<file path="src/rtl/wb_mem_stream_writer.sv">
// Wishbone master draining a pushed word stream into consecutive memory words.
// Optional macro WB_MEM_WRITER_TIMEOUT_EN adds an ack timeout that sets the sticky o_err.

module wb_mem_stream_writer_fifo #(
   parameter int AW = 3,
   parameter int DW = 32
) (
   input  logic          clk,
   input  logic          rst,
   input  logic          flush_i,
   input  logic          push_i,
   input  logic [DW-1:0] dat_i,
   input  logic          pop_i,
   output logic [DW-1:0] dat_o,
   output logic          empty_o,
   output logic          full_nxt_o
);
   localparam int DEPTH = 1 << AW;
   localparam logic [AW:0] CNT_FULL = (AW+1)'(DEPTH);
   localparam logic [AW:0] CNT_ONE  = (AW+1)'(1);
   localparam logic [AW-1:0] PTR_ONE = AW'(1);

   logic [DW-1:0] mem_q [DEPTH];
   logic [AW-1:0] wr_q, rd_q;
   logic [AW:0]   cnt_q, cnt_d;

   always_comb begin
      cnt_d = cnt_q;
      if (flush_i)
         cnt_d = '0;
      else if (push_i && !pop_i)
         cnt_d = cnt_q + CNT_ONE;
      else if (!push_i && pop_i)
         cnt_d = cnt_q - CNT_ONE;
   end

   always_ff @(posedge clk) begin
      if (rst) begin
         wr_q  <= '0;
         rd_q  <= '0;
         cnt_q <= '0;
      end else begin
         if (flush_i) begin
            wr_q <= '0;
            rd_q <= '0;
         end else begin
            if (push_i) wr_q <= wr_q + PTR_ONE;
            if (pop_i)  rd_q <= rd_q + PTR_ONE;
         end
         cnt_q <= cnt_d;
      end
   end

   always_ff @(posedge clk) begin
      if (push_i && !flush_i)
         mem_q[wr_q] <= dat_i;
   end

   assign dat_o      = mem_q[rd_q];
   assign empty_o    = (cnt_q == '0);
   assign full_nxt_o = (cnt_d == CNT_FULL);
endmodule

module wb_mem_stream_writer #(
   parameter int FIFO_DEPTH_LOG2 = 3,
   parameter int TIMEOUT         = 1024
) (
   input  logic        clk,
   input  logic        rst,
   input  logic        i_start,
   input  logic [31:0] i_base_adr,
   input  logic [23:0] i_len,
   input  logic        i_abort,
   input  logic        i_stb,
   input  logic [31:0] i_data,
   output logic        o_rdy,
   output logic        o_busy,
   output logic        o_done,
   output logic        o_err,
   output logic [23:0] o_count,
   output logic        o_mem_we,
   output logic        o_mem_stb,
   output logic        o_mem_cyc,
   output logic [3:0]  o_mem_sel,
   output logic [31:0] o_mem_adr,
   output logic [31:0] o_mem_dat,
   input  logic [31:0] i_mem_dat,
   input  logic        i_mem_ack,
   input  logic        i_mem_int
);
   typedef enum logic [1:0] {S_IDLE, S_WAIT_DATA, S_WRITE, S_DONE} state_t;

   state_t      state_q, state_d;
   logic [31:0] base_q, base_d;
   logic [23:0] len_q, len_d, count_q, count_d, pushes_q, pushes_d;
   logic        busy_q, busy_d, done_q, done_d, err_q, err_d, rdy_q, rdy_d;
   logic        cyc_q, cyc_d, stb_q, stb_d, we_q, we_d;
   logic [3:0]  sel_q, sel_d;
   logic [31:0] adr_q, adr_d, dat_q, dat_d;

   logic        push, pop, flush;
   logic [31:0] fifo_head;
   logic        fifo_empty, fifo_full_nxt;

   logic unused_inputs;
   assign unused_inputs = ^{i_mem_dat, i_mem_int};

`ifdef WB_MEM_WRITER_TIMEOUT_EN
   localparam int TW = $clog2(TIMEOUT + 1);
   logic [TW-1:0] to_cnt_q, to_cnt_d;
   logic          timeout_hit;
   assign timeout_hit = (to_cnt_q == TW'(TIMEOUT - 1));
`else
   localparam int UNUSED_TIMEOUT = TIMEOUT;
`endif

   assign push = i_stb & rdy_q;

   wb_mem_stream_writer_fifo #(.AW(FIFO_DEPTH_LOG2), .DW(32)) u_fifo (
      .clk        (clk),
      .rst        (rst),
      .flush_i    (flush),
      .push_i     (push),
      .dat_i      (i_data),
      .pop_i      (pop),
      .dat_o      (fifo_head),
      .empty_o    (fifo_empty),
      .full_nxt_o (fifo_full_nxt)
   );

   always_comb begin
      state_d  = state_q;
      base_d   = base_q;
      len_d    = len_q;
      count_d  = count_q;
      pushes_d = pushes_q;
      busy_d   = busy_q;
      done_d   = 1'b0;
      err_d    = err_q;
      cyc_d    = cyc_q;
      stb_d    = stb_q;
      we_d     = we_q;
      sel_d    = sel_q;
      adr_d    = adr_q;
      dat_d    = dat_q;
      pop      = 1'b0;
      flush    = 1'b0;
`ifdef WB_MEM_WRITER_TIMEOUT_EN
      to_cnt_d = (state_q == S_WRITE && !i_mem_ack) ? to_cnt_q + TW'(1) : '0;
`endif

      unique case (state_q)
         S_IDLE: begin
            if (i_start) begin
               count_d  = '0;
               pushes_d = '0;
               err_d    = 1'b0;
               base_d   = i_base_adr;
               len_d    = i_len;
               if (i_len != '0) begin
                  busy_d  = 1'b1;
                  state_d = S_WAIT_DATA;
               end else begin
                  state_d = S_DONE;
               end
            end
         end
         S_WAIT_DATA: begin
            if (i_abort) begin
               {cyc_d, stb_d, we_d} = 3'b000;
               sel_d   = '0;
               flush   = 1'b1;
               busy_d  = 1'b0;
               state_d = S_IDLE;
            end else if (!fifo_empty) begin
               {cyc_d, stb_d, we_d} = 3'b111;
               sel_d   = 4'hF;
               adr_d   = base_q + {8'd0, count_q};
               dat_d   = fifo_head;
               state_d = S_WRITE;
            end
         end
         S_WRITE: begin
            if (i_mem_ack) begin
               // The acked word is counted even when an abort lands in the same cycle.
               pop     = 1'b1;
               count_d = count_q + 24'd1;
               stb_d   = 1'b0;
               we_d    = 1'b0;
               sel_d   = '0;
               if (i_abort) begin
                  cyc_d   = 1'b0;
                  flush   = 1'b1;
                  busy_d  = 1'b0;
                  state_d = S_IDLE;
               end else if (count_q + 24'd1 == len_q) begin
                  cyc_d   = 1'b0;
                  state_d = S_DONE;
               end else begin
                  state_d = S_WAIT_DATA;
               end
            end else if (i_abort) begin
               {cyc_d, stb_d, we_d} = 3'b000;
               sel_d   = '0;
               flush   = 1'b1;
               busy_d  = 1'b0;
               state_d = S_IDLE;
`ifdef WB_MEM_WRITER_TIMEOUT_EN
            end else if (timeout_hit) begin
               {cyc_d, stb_d, we_d} = 3'b000;
               sel_d   = '0;
               flush   = 1'b1;
               err_d   = 1'b1;
               state_d = S_DONE;
`endif
            end
         end
         S_DONE: begin
            done_d  = 1'b1;
            busy_d  = 1'b0;
            state_d = S_IDLE;
         end
         default: state_d = S_IDLE;
      endcase

      if (push)
         pushes_d = pushes_q + 24'd1;
      rdy_d = busy_d & ~fifo_full_nxt & (pushes_d != len_d);
   end

   always_ff @(posedge clk) begin
      if (rst) begin
         state_q  <= S_IDLE;
         base_q   <= '0;
         len_q    <= '0;
         count_q  <= '0;
         pushes_q <= '0;
         busy_q   <= 1'b0;
         done_q   <= 1'b0;
         err_q    <= 1'b0;
         rdy_q    <= 1'b0;
         cyc_q    <= 1'b0;
         stb_q    <= 1'b0;
         we_q     <= 1'b0;
         sel_q    <= '0;
         adr_q    <= '0;
         dat_q    <= '0;
`ifdef WB_MEM_WRITER_TIMEOUT_EN
         to_cnt_q <= '0;
`endif
      end else begin
         state_q  <= state_d;
         base_q   <= base_d;
         len_q    <= len_d;
         count_q  <= count_d;
         pushes_q <= pushes_d;
         busy_q   <= busy_d;
         done_q   <= done_d;
         err_q    <= err_d;
         rdy_q    <= rdy_d;
         cyc_q    <= cyc_d;
         stb_q    <= stb_d;
         we_q     <= we_d;
         sel_q    <= sel_d;
         adr_q    <= adr_d;
         dat_q    <= dat_d;
`ifdef WB_MEM_WRITER_TIMEOUT_EN
         to_cnt_q <= to_cnt_d;
`endif
      end
   end

   assign o_rdy     = rdy_q;
   assign o_busy    = busy_q;
   assign o_done    = done_q;
   assign o_err     = err_q;
   assign o_count   = count_q;
   assign o_mem_we  = we_q;
   assign o_mem_stb = stb_q;
   assign o_mem_cyc = cyc_q;
   assign o_mem_sel = sel_q;
   assign o_mem_adr = adr_q;
   assign o_mem_dat = dat_q;
endmodule
</file>
<file path="config.mk">
export PLATFORM = asap7
export DESIGN_NAME = wb_mem_stream_writer
export DESIGN_NICKNAME = d
export VERILOG_FILES = /design/src/rtl/wb_mem_stream_writer.sv
export SDC_FILE = /design/constraint.sdc
export NUM_CORES = 1
export LEC_CHECK = 0
export ABC_AREA = 1
export BUFFER_PORTS_ARGS = -buffer_cell BUFx4_ASAP7_75t_R
export CAP_MARGIN = 20
export CORE_MARGIN = 0.75
export CORE_UTILIZATION = 35
export CORNER = TC
export CTS_BUF_LIST = BUFx16f_ASAP7_75t_R
export DETAILED_ROUTE_END_ITERATION = 16
export GPL_TIMING_DRIVEN = 1
export PLACE_DENSITY_LB_ADDON = 0.12
export SETUP_SLACK_MARGIN = 5.0
export SLEW_MARGIN = 20
export SYNTH_ARGS = -nofsm -noshare
export SYNTH_HDL_FRONTEND = slang
export SYNTH_SLANG_ARGS = --single-unit
</file>
<file path="constraint.sdc">
# times in ps, capacitances in fF
create_clock -name clk -period 460 [get_ports clk]
set_clock_uncertainty 20 [all_clocks]
set_input_delay 0 -clock clk [delete_from_list [all_inputs] [get_ports clk]]
set_output_delay 0 -clock clk [all_outputs]
set_load 5 [all_outputs]
</file>
==> results of run 1 <==
[cell type report]
class | count | area, um2
multi-input cells | 1804 | 179.4
inverters | 258 | 11.50
clock buffers | 27 | 8.661
clock inverters | 19 | 1.589
well taps | 283 | 8.252
fillers | 4784 | 543.4
tie cells | 1 | 0.04374
repair buffers | 687 | 57.58
flip-flops and latches | 441 | 128.7
[power breakdown]
group / total (mW) / switching [mW] / leakage [nW] / internal, mW
registers: 1.55 / 0.116 / 96.6 / 1.43
logic: 1.05 / 0.497 / 271 / 0.550
clock network: 0.843 / 0.424 / 15.2 / 0.419
total: 3.44 / 1.04 / 383 / 2.40
[final timing paths]
check	start	endpoint	cells past startpoint
setup / recovery	state_q[0]$_SDFFE_PP0P_	u_fifo.mem_q[0][13]$_DFFE_PP_	10
hold reg to reg	o_mem_adr[1]$_SDFFE_PP0P_	o_mem_adr[1]$_SDFFE_PP0P_	1
setup reg to reg	state_q[0]$_SDFFE_PP0P_	u_fifo.mem_q[0][13]$_DFFE_PP_	10
hold / removal	i_data[29]	u_fifo.mem_q[4][29]$_DFFE_PP_	6
[registers in the layout, summed over array words and instances, names as in the netlist]
name,flops
base_q,32
len_q,24
o_busy,1
o_count,24
o_done,1
o_mem_adr,32
o_mem_cyc,1
o_mem_dat,32
o_mem_sel,1
o_rdy,1
pushes_q,24
state_q,2
u_fifo.cnt_q,4
u_fifo.mem_q,256
u_fifo.rd_q,3
u_fifo.wr_q,3
[critical path: cells and delay by family, from the launching register on]
family / cells / cell delay (ps)
flip-flops: 1 / 64
AND/OR/NAND/NOR: 6 / 208
AO/OA/AOI/OAI: 1 / 25
buffers and inverters: 3 / 91
[Yosys cell counts (all sizes together), types with 33 or more instances]
master,instances,share of area [%]
AO21,467,12
AO221,33,1.4
NAND2,172,4.7
INV,258,3.4
AND2,93,2.4
XOR2,66,3.2
DFFHQN,441,39
BUF,173,4.0
OR3,74,1.9
OAI21,42,1.5
AOI21,94,3.3
NOR2,419,11
OA211,87,3.1
AND3,43,1.1
OA21,106,3.3
[layer usage]
layer | vias to the layer above | part of all wire, % | routed length, um | global-route usage, %
M7 | - | 0 | 0 | 0
M6 | 0 | 0 | 0 | 0
M5 | 0 | 2.0 | 166 | 1.061
M4 | 159 | 5.8 | 476 | 1.360
M3 | 937 | 51 | 4260 | 20.74
M2 | 13720 | 41 | 3373 | 21.69
M1 | 9941 | - | - | -
[cells by family (layout without fill, tap and decap cells)]
| family | count (synthesis) | count (layout) |
|---|---|---|
| simple gates | 863 | 863 |
| flops | 441 | 441 |
| xor+xnor | 82 | 82 |
| other cells | 1 | 1 |
| compound gates | 856 | 856 |
| fa+ha+maj | 3 | 3 |
| buf+inv | 431 | 991 |
[stage by stage]
stage / util [%] / hold slack, ps / total power [mW] / cell area (um2)
finish: 42.14 / 3.637 / 3.439 / 395.7
global route: 42.14 / 0.1758 / 3.541 / 395.7
CTS: 42.14 / 0.3470 / 3.456 / 395.7
detailed placement: 37.54 / 14.94 / 2.514 / 352.5
global placement: 37.54 / 14.95 / 2.510 / 352.5
floorplan: - / -11.80 / 2.361 / 332.6
[timing repair]
| item | 4_1_cts | 5_1_grt |
|---|---|---|
| endpoints found under the setup margin | 0 | 1 |
| endpoints found under the hold margin | 351 | 0 |
| hold buffers | 452 | 0 |
| gates resized for setup | 0 | 1 |
==> metrics.yaml, run 1 <==
status: "finished, final reports clean"
synthFlopType: "DFFHQNx1"
dp_hpwl_um: 5290
fin_ws_ps: 26.04
htreeDepth: 1
wl_per_cell_um: 2.351
drt-initial-drc-count: 461
dp_cells: 3022
first_pass_iters: 4
nets: 3347
synth_fp_nets: 2805
critPathMaxFanout: 24
drv_cap: 0
clk_pin_slew_worst_paths_ps: 19
relSlewSlack_pct: 32.38
antenna-diode-count: 0
core-area_um2: 939.1
clockRootBuffer: "BUFx16f"
synth_cell_type_count: 40
globalplace.congestion: 0.5436
initial_core_util_pct: 35.42
max_slew.worst_pin.slew_ps: 216.4
avgViaCountPerCell: 7.034
grt_setup_unrepaired: "false"
power.leakage_nw: 383.1
ant_nets: 0
cts_tree: "built"
ys_ff_latch: 441
setup_violations: 0
die_area_um2: 1045
grt_use_total_pct: 9.339
final_common_cell: "AO21x1"
overflow: 0
cpPeakStageDelay_ps: 64
rrSetupSlack_ps: 26
routed_wl_um: 8276
num_vias: 24760
pre_cts_ws_ps: 47.10
slew_violations: 0
io_pins: 226
finalSetupTns_ps: 0
postCtsSetupRepairBufs: 0
synthAdderAreaFrac_pct: 0.1403
ys_seq_area_share_pct: 38.66
die_w_um: 32.33
synth_simple_gate_area_share_pct: 23.99
postSynthAreaPerCell_um2: 0.1243
grt_pass1_wl_um: 12580
peakVddDrop_v: 0.002861
grt_pass1_vias: 23540
worstSetupPathType: "flip-flop to flip-flop"
clockBufferDepth: 3
layout_common_cells: "467 x AO21x1, 452 x BUFx2, 438 x DFFHQNx1"
end_kind: "flip-flop"
cp_data_required_time_ps: 515
synthesis.area_um2: 332.6
hold_class: "input pin to flip-flop"
crit_arrival_ps: 488
fin_crit_sh_pct: 94.34
worstPathCellList: "AND2x2, NOR2x1, AND2x2, INVx1, AND3x1, AND3x1, BUFx3, NOR2x1, AO21x1, BUFx2"
num_rows: 113
synth_comb_area_leader: "compound AO/OA/AOI/OAI gates"
drive_gt1_share_pct: 35.03
period_minus_slack_ps: 434.0
remaining_drc_errors: 0
synthArstFlopShare_pct: 0
critPathSlowestCell: "DFFHQNx1"
place.port_buffers: 191
synth_warnings: 1
clkLatencyLatePin_ps: 82
instances_no_fill: 3520
timing.fmax_mhz: 2304
synth_compound_area_share_pct: 25.84
die_h_um: 32.33
syn_to_final_growth_pct: 18.96
syn-instance-count: 2677
hold_viol: 0
synth_xor_area_share_pct: 3.971
cts_made_buffers: 26
powerDensity_nw_per_um2: 8689
cts.sinks: 441
grt_max_degree: 129
cp-start-kind: "flip-flop"
Power figures use the tool's default switching activity.
==> inputs of run 2 (changes only) <==
Settings changed: RECOVER_POWER set to 25.
==> run 2 against run 1 <==
Compared with the run above:
- combinational power barely moved
- hold slack lost 0.17 ps
- register-to-register slack lost 2 ps
- sequential power is essentially flat
- first-iteration DRC count grew 10%
- cell area about the same
- non-clock buffer count unchanged
- worst setup slack got worse by 1.6 ps
- maximum frequency decreased by 0.37%
- die area stayed put
- critical endpoint unchanged
- power is essentially flat
==> metrics.yaml, run 2 (synthesis results as in run 1) <==
drt-initial-drc-count: 508  # +10%
grt_setup_unrepaired: "false"
clockBufferDepth: 3  # unchanged
htreeDepth: 1  # unchanged
initial_core_util_pct: 35.42  # unchanged
cts.sinks: 441  # unchanged
peakVddDrop_v: 0.002870  # +0.30%
hold_class: "input pin to flip-flop"
regMostFlops: "u_fifo.mem_q"
num_rows: 113  # unchanged
dp_hpwl_um: 5290  # unchanged
first_pass_iters: 4  # unchanged
period_minus_slack_ps: 435.6  # +1.621 ps
layout_common_cells: "467 x AO21x1, 464 x BUFx2, 438 x DFFHQNx1"
grt_max_degree: 129  # unchanged
status: "finished, final reports clean"
remaining_drc_errors: 0  # unchanged
syn_to_final_growth_pct: 18.89  # about the same
io_pins: 226  # unchanged
postCtsSetupRepairBufs: 0  # unchanged
clk_pin_slew_worst_paths_ps: 19  # about the same
rrSetupSlack_ps: 24  # -2 ps
hold_ws_ps: 3.467  # -0.1705 ps
dpl_cell_area_um2: 352.5  # unchanged
ant_nets: 0  # unchanged
relSlewSlack_pct: 30.89  # -1.5 points
die_area_um2: 1045  # unchanged
clkLatencyLatePin_ps: 82  # about the same
core-area_um2: 939.1  # unchanged
power.leakage_nw: 382.2  # -0.23%
globalplace.congestion: 0.5436  # unchanged
end_kind: "flip-flop"
pre_cts_ws_ps: 47.10  # unchanged
max_slew.worst_pin.slew_ps: 221.1  # +4.759 ps
final_common_cell: "AO21x1"
route.m3.wl_um: 4255  # -0.12%
setup_violations: 0  # unchanged
powerDensity_nw_per_um2: 8691  # about the same
cts_made_buffers: 26  # unchanged
hold_viol: 0  # unchanged
drv_cap: 0  # unchanged
wl_per_cell_um: 2.350  # about the same
die_h_um: 32.33  # unchanged
drt-m2-wl_um: 3371  # about the same
place.port_buffers: 191  # unchanged
fin_ws_ps: 24.42  # -1.621 ps
cp_data_required_time_ps: 515  # about the same
finalSetupTns_ps: 0  # unchanged
avgViaCountPerCell: 7.029  # about the same
worstSetupPathType: "flip-flop to flip-flop"
fin_area_um2: 395.5  # about the same
die_w_um: 32.33  # unchanged
dr_wl_m4_um: 479  # +0.63%
largest_reg_flops: 256  # unchanged
num_vias: 24740  # -0.069%
fin_crit_sh_pct: 94.69  # +0.35 points
grt_use_total_pct: 9.339  # unchanged
drive_gt1_share_pct: 34.91  # -0.12 points
slew_violations: 0  # unchanged
grt_pass1_vias: 23540  # unchanged
antenna-diode-count: 0  # unchanged
grt_pass1_wl_um: 12580  # unchanged
finalPower_mw: 3.437  # about the same
overflow: 0  # unchanged
crit_arrival_ps: 491  # +2 ps
nets: 3347  # unchanged
timing.fmax_mhz: 2296  # -0.37%
clockRootBuffer: "BUFx16f"
cts_tree: "built"
critPathMaxFanout: 24  # unchanged
routed_wl_um: 8273  # about the same
cp-start-kind: "flip-flop"
[run 2: worst paths after layout]
path,to,start,depth (start not counted)
worst max register to register,u_fifo.mem_q[0][13]$_DFFE_PP_,state_q[0]$_SDFFE_PP0P_,10
worst min-delay path,u_fifo.mem_q[5][29]$_DFFE_PP_,i_data[29],6
worst max-delay path,u_fifo.mem_q[0][13]$_DFFE_PP_,state_q[0]$_SDFFE_PP0P_,10
worst min register to register,o_mem_adr[1]$_SDFFE_PP0P_,o_mem_adr[1]$_SDFFE_PP0P_,1
[run 2: layer usage]
metal	GRT usage (%)	up-vias	part of all wire, %
M1	-	9941	-
M2	21.69	13690	41
M3	20.74	947	51
M4	1.360	161	5.8
M5	1.061	0	2.0
M6	0	0	0
M7	0	-	0
[run 2: report_power, final]
group	switching (mW)	total, mW	internal [mW]
clock	0.424	0.843	0.419
combinational	0.497	1.05	0.549
sequential	0.116	1.55	1.43
[run 2: area by class of cell]
cell class	instances	area (um2)
well taps	283	8.252
inverters	258	11.45
clock inverters	19	1.589
tie cells	1	0.04374
repair buffers	687	57.40
fillers	4789	543.6
multi-input cells	1804	179.4
flip-flops and latches	441	128.7
clock buffers	27	8.661
[run 2: what timing repair did]
action                                  in CTS  in global routing
hold buffers                               452                  0
hold endpoints to repair                   351                  0
gates resized for setup                      0                  1
endpoints found under the setup margin       0                  1
[run 2: stage by stage]
step           instances  util, %
6_report            3520    42.11
5_1_grt             3520    42.11
4_1_cts             3520    42.14
3_5_place_dp        3022    37.54
3_3_place_gp        3022    37.54
2_1_floorplan       2677        -
[run 2: worst max-delay path: stages (launching register included)]
cell	delay (ps)
DFFHQNx1	64
AND2x2	53
NOR2x1	23
AND2x2	31
INVx1	24
AND3x1	41
AND3x1	38
BUFx3	48
NOR2x1	22
AO21x1	25
BUFx2	19
==> inputs of run 3 (changes only) <==
Settings changed: CELL_PAD_IN_SITES_DETAIL_PLACEMENT set to 2, CELL_PAD_IN_SITES_GLOBAL_PLACEMENT set to 2.
==> run 3 against run 2 <==
Compared with the run above:
- non-clock buffer count is 16 higher
- die area stayed put
- worst setup slack better by 4.7 ps
- power is 2.6% higher
- hold slack better by 3.9 ps
- critical path depth is 1 lower
- critical path type unchanged
- clock power is 8.4% higher
- global-route usage is 1.3 points higher
- via count is 2.2% higher
- combinational power hardly changed
- sequential share of layout area is 0.23 points lower
==> metrics.yaml, run 3 (synthesis results as in run 1) <==
wl_per_cell_um: 2.641  # +12%
status: "finished, final reports clean"
num_rows: 113  # unchanged
slew_violations: 0  # unchanged
worstPathCellList: "INVx1, NAND2x1, INVx1, AND3x1, AND3x1, BUFx3, NOR2x1, AO21x1, BUFx2"
clockRootBuffer: "BUFx16f"
finalSetupTns_ps: 0  # unchanged
powerDensity_nw_per_um2: 8855  # +1.9%
route.m3.wl_um: 5042  # +18%
critPathSlowestCell: "INVx1"
grt_setup_unrepaired: "false"
dr_wl_m4_um: 390  # -19%
place.port_buffers: 191  # unchanged
cts_tree: "built"
htreeDepth: 1  # unchanged
fin_crit_sh_pct: 93.68  # -1.0 points
pre_cts_ws_ps: 36.16  # -10.94 ps
power.leakage_nw: 386.7  # +1.2%
cts.sinks: 441  # unchanged
worstSetupPathType: "flip-flop to flip-flop"
nets: 3364  # +0.51%
register_area_um2: 128.6  # about the same
setup_violations: 0  # unchanged
grt_max_degree: 65  # -50%
critPathMaxFanout: 26  # +8.3%
cp-start-kind: "flip-flop"
end_kind: "flip-flop"
die_h_um: 32.33  # unchanged
overflow: 0  # unchanged
crit_arrival_ps: 487  # -4 ps
clk_pin_slew_worst_paths_ps: 16  # -3 ps
core-area_um2: 939.1  # unchanged
multi_input_area_um2: 179.4  # unchanged
io_pins: 226  # unchanged
remaining_drc_errors: 0  # unchanged
cpPeakStageDelay_ps: 71  # +7 ps
hold_viol: 0  # unchanged
drive_gt1_share_pct: 35.26  # +0.35 points
routed_wl_um: 9346  # +13%
postCtsSetupRepairBufs: 0  # unchanged
largest_reg_flops: 256  # unchanged
regMostFlops: "u_fifo.mem_q"
timing.fmax_mhz: 2321  # +1.1%
antenna-diode-count: 0  # unchanged
final_common_cell: "BUFx2"
layout_common_cells: "472 x BUFx2, 467 x AO21x1, 439 x DFFHQNx1"
first_pass_iters: 4  # unchanged
dp_hpwl_um: 5827  # +10%
ant_nets: 0  # unchanged
globalplace.congestion: 0.5501  # +1.2%
fin_ws_ps: 29.08  # +4.659 ps
drv_cap: 0  # unchanged
fillCellCount: 5969  # +25%
num_vias: 25270  # +2.2%
die_area_um2: 1045  # unchanged
clkLatencyLatePin_ps: 85  # +3 ps
relSlewSlack_pct: 35.34  # +4.4 points
drt-initial-drc-count: 508  # unchanged
cp_data_required_time_ps: 516  # about the same
die_w_um: 32.33  # unchanged
peakVddDrop_v: 0.003808  # +33%
cts_made_buffers: 27  # +3.8%
grt_pass1_vias: 25780  # +9.5%
hold_class: "input pin to flip-flop"
avgViaCountPerCell: 7.142  # +1.6%
syn_to_final_growth_pct: 19.72
grt_use_total_pct: 10.60  # +1.3 points
grt_pass1_wl_um: 14140  # +12%
period_minus_slack_ps: 430.9  # -4.659 ps
finalPower_mw: 3.526  # +2.6%
max_slew.worst_pin.slew_ps: 206.9  # -14.24 ps
drt-m2-wl_um: 3714  # +10%
initial_core_util_pct: 35.42  # unchanged
clockBufferDepth: 3  # unchanged
[run 3: metrics by stage]
step	std cells	cell area [um2]	hold WS [ps]	util (%)
3_5_place_dp	3028	353.1	15.10	37.60
4_1_cts	3539	398.4	0.2328	42.43
6_report	3539	398.2	7.368	42.40
5_1_grt	3539	398.2	4.969	42.40
2_1_floorplan	2677	332.6	-11.80	-
3_3_place_gp	3028	353.1	15.12	37.60
[run 3: layout make-up]
type	instances	share of cell area [%]
multi-input cells	1804	45.06
clock buffers	31	2.497
clock inverters	18	0.4174
repair buffers	703	14.77
well taps	283	2.072
tie cells	1	0.01098
flip-flops and latches	441	32.30
inverters	258	2.874
[run 3: final timing paths]
check / start / end / slack [ps] / depth (start not counted)
max: o_rdy$_SDFF_PP0_ / u_fifo.mem_q[0][22]$_DFFE_PP_ / 29 / 9
min: i_data[4] / u_fifo.mem_q[7][4]$_DFFE_PP_ / 7 / 6
max reg2reg: o_rdy$_SDFF_PP0_ / u_fifo.mem_q[0][22]$_DFFE_PP_ / 29 / 9
min reg2reg: o_mem_adr[1]$_SDFFE_PP0P_ / o_mem_adr[1]$_SDFFE_PP0P_ / 33 / 1
[run 3: metal layers]
metal	GRT usage, %	part of all wire, %	vias up
M3	24.84	54	765
M5	1.460	2.1	0
M4	1.401	4.2	164
M7	0	0	-
M1	-	-	9978
M6	0	0	0
M2	22.93	40	14370
[run 3: power breakdown]
| group | leakage [nW] | internal (mW) | switching (mW) |
|---|---|---|---|
| logic | 273 | 0.552 | 0.507 |
| registers | 96.6 | 1.43 | 0.119 |
| clock network | 17.2 | 0.476 | 0.438 |
| total | 387 | 2.46 | 1.06 |
[run 3: worst max-delay path, delay by kind of cell (launching register included)]
family	cells	cell delay, ps
AOI/OAI and AO/OA	1	25
buffers and inverters	4	159
DFF	1	49
and+or+nand+nor	4	153
[run 3: repair_timing]
item | in CTS | in global routing
hold endpoints to repair | 358 | 0
gates resized for setup | 0 | 0
hold buffers | 462 | 0
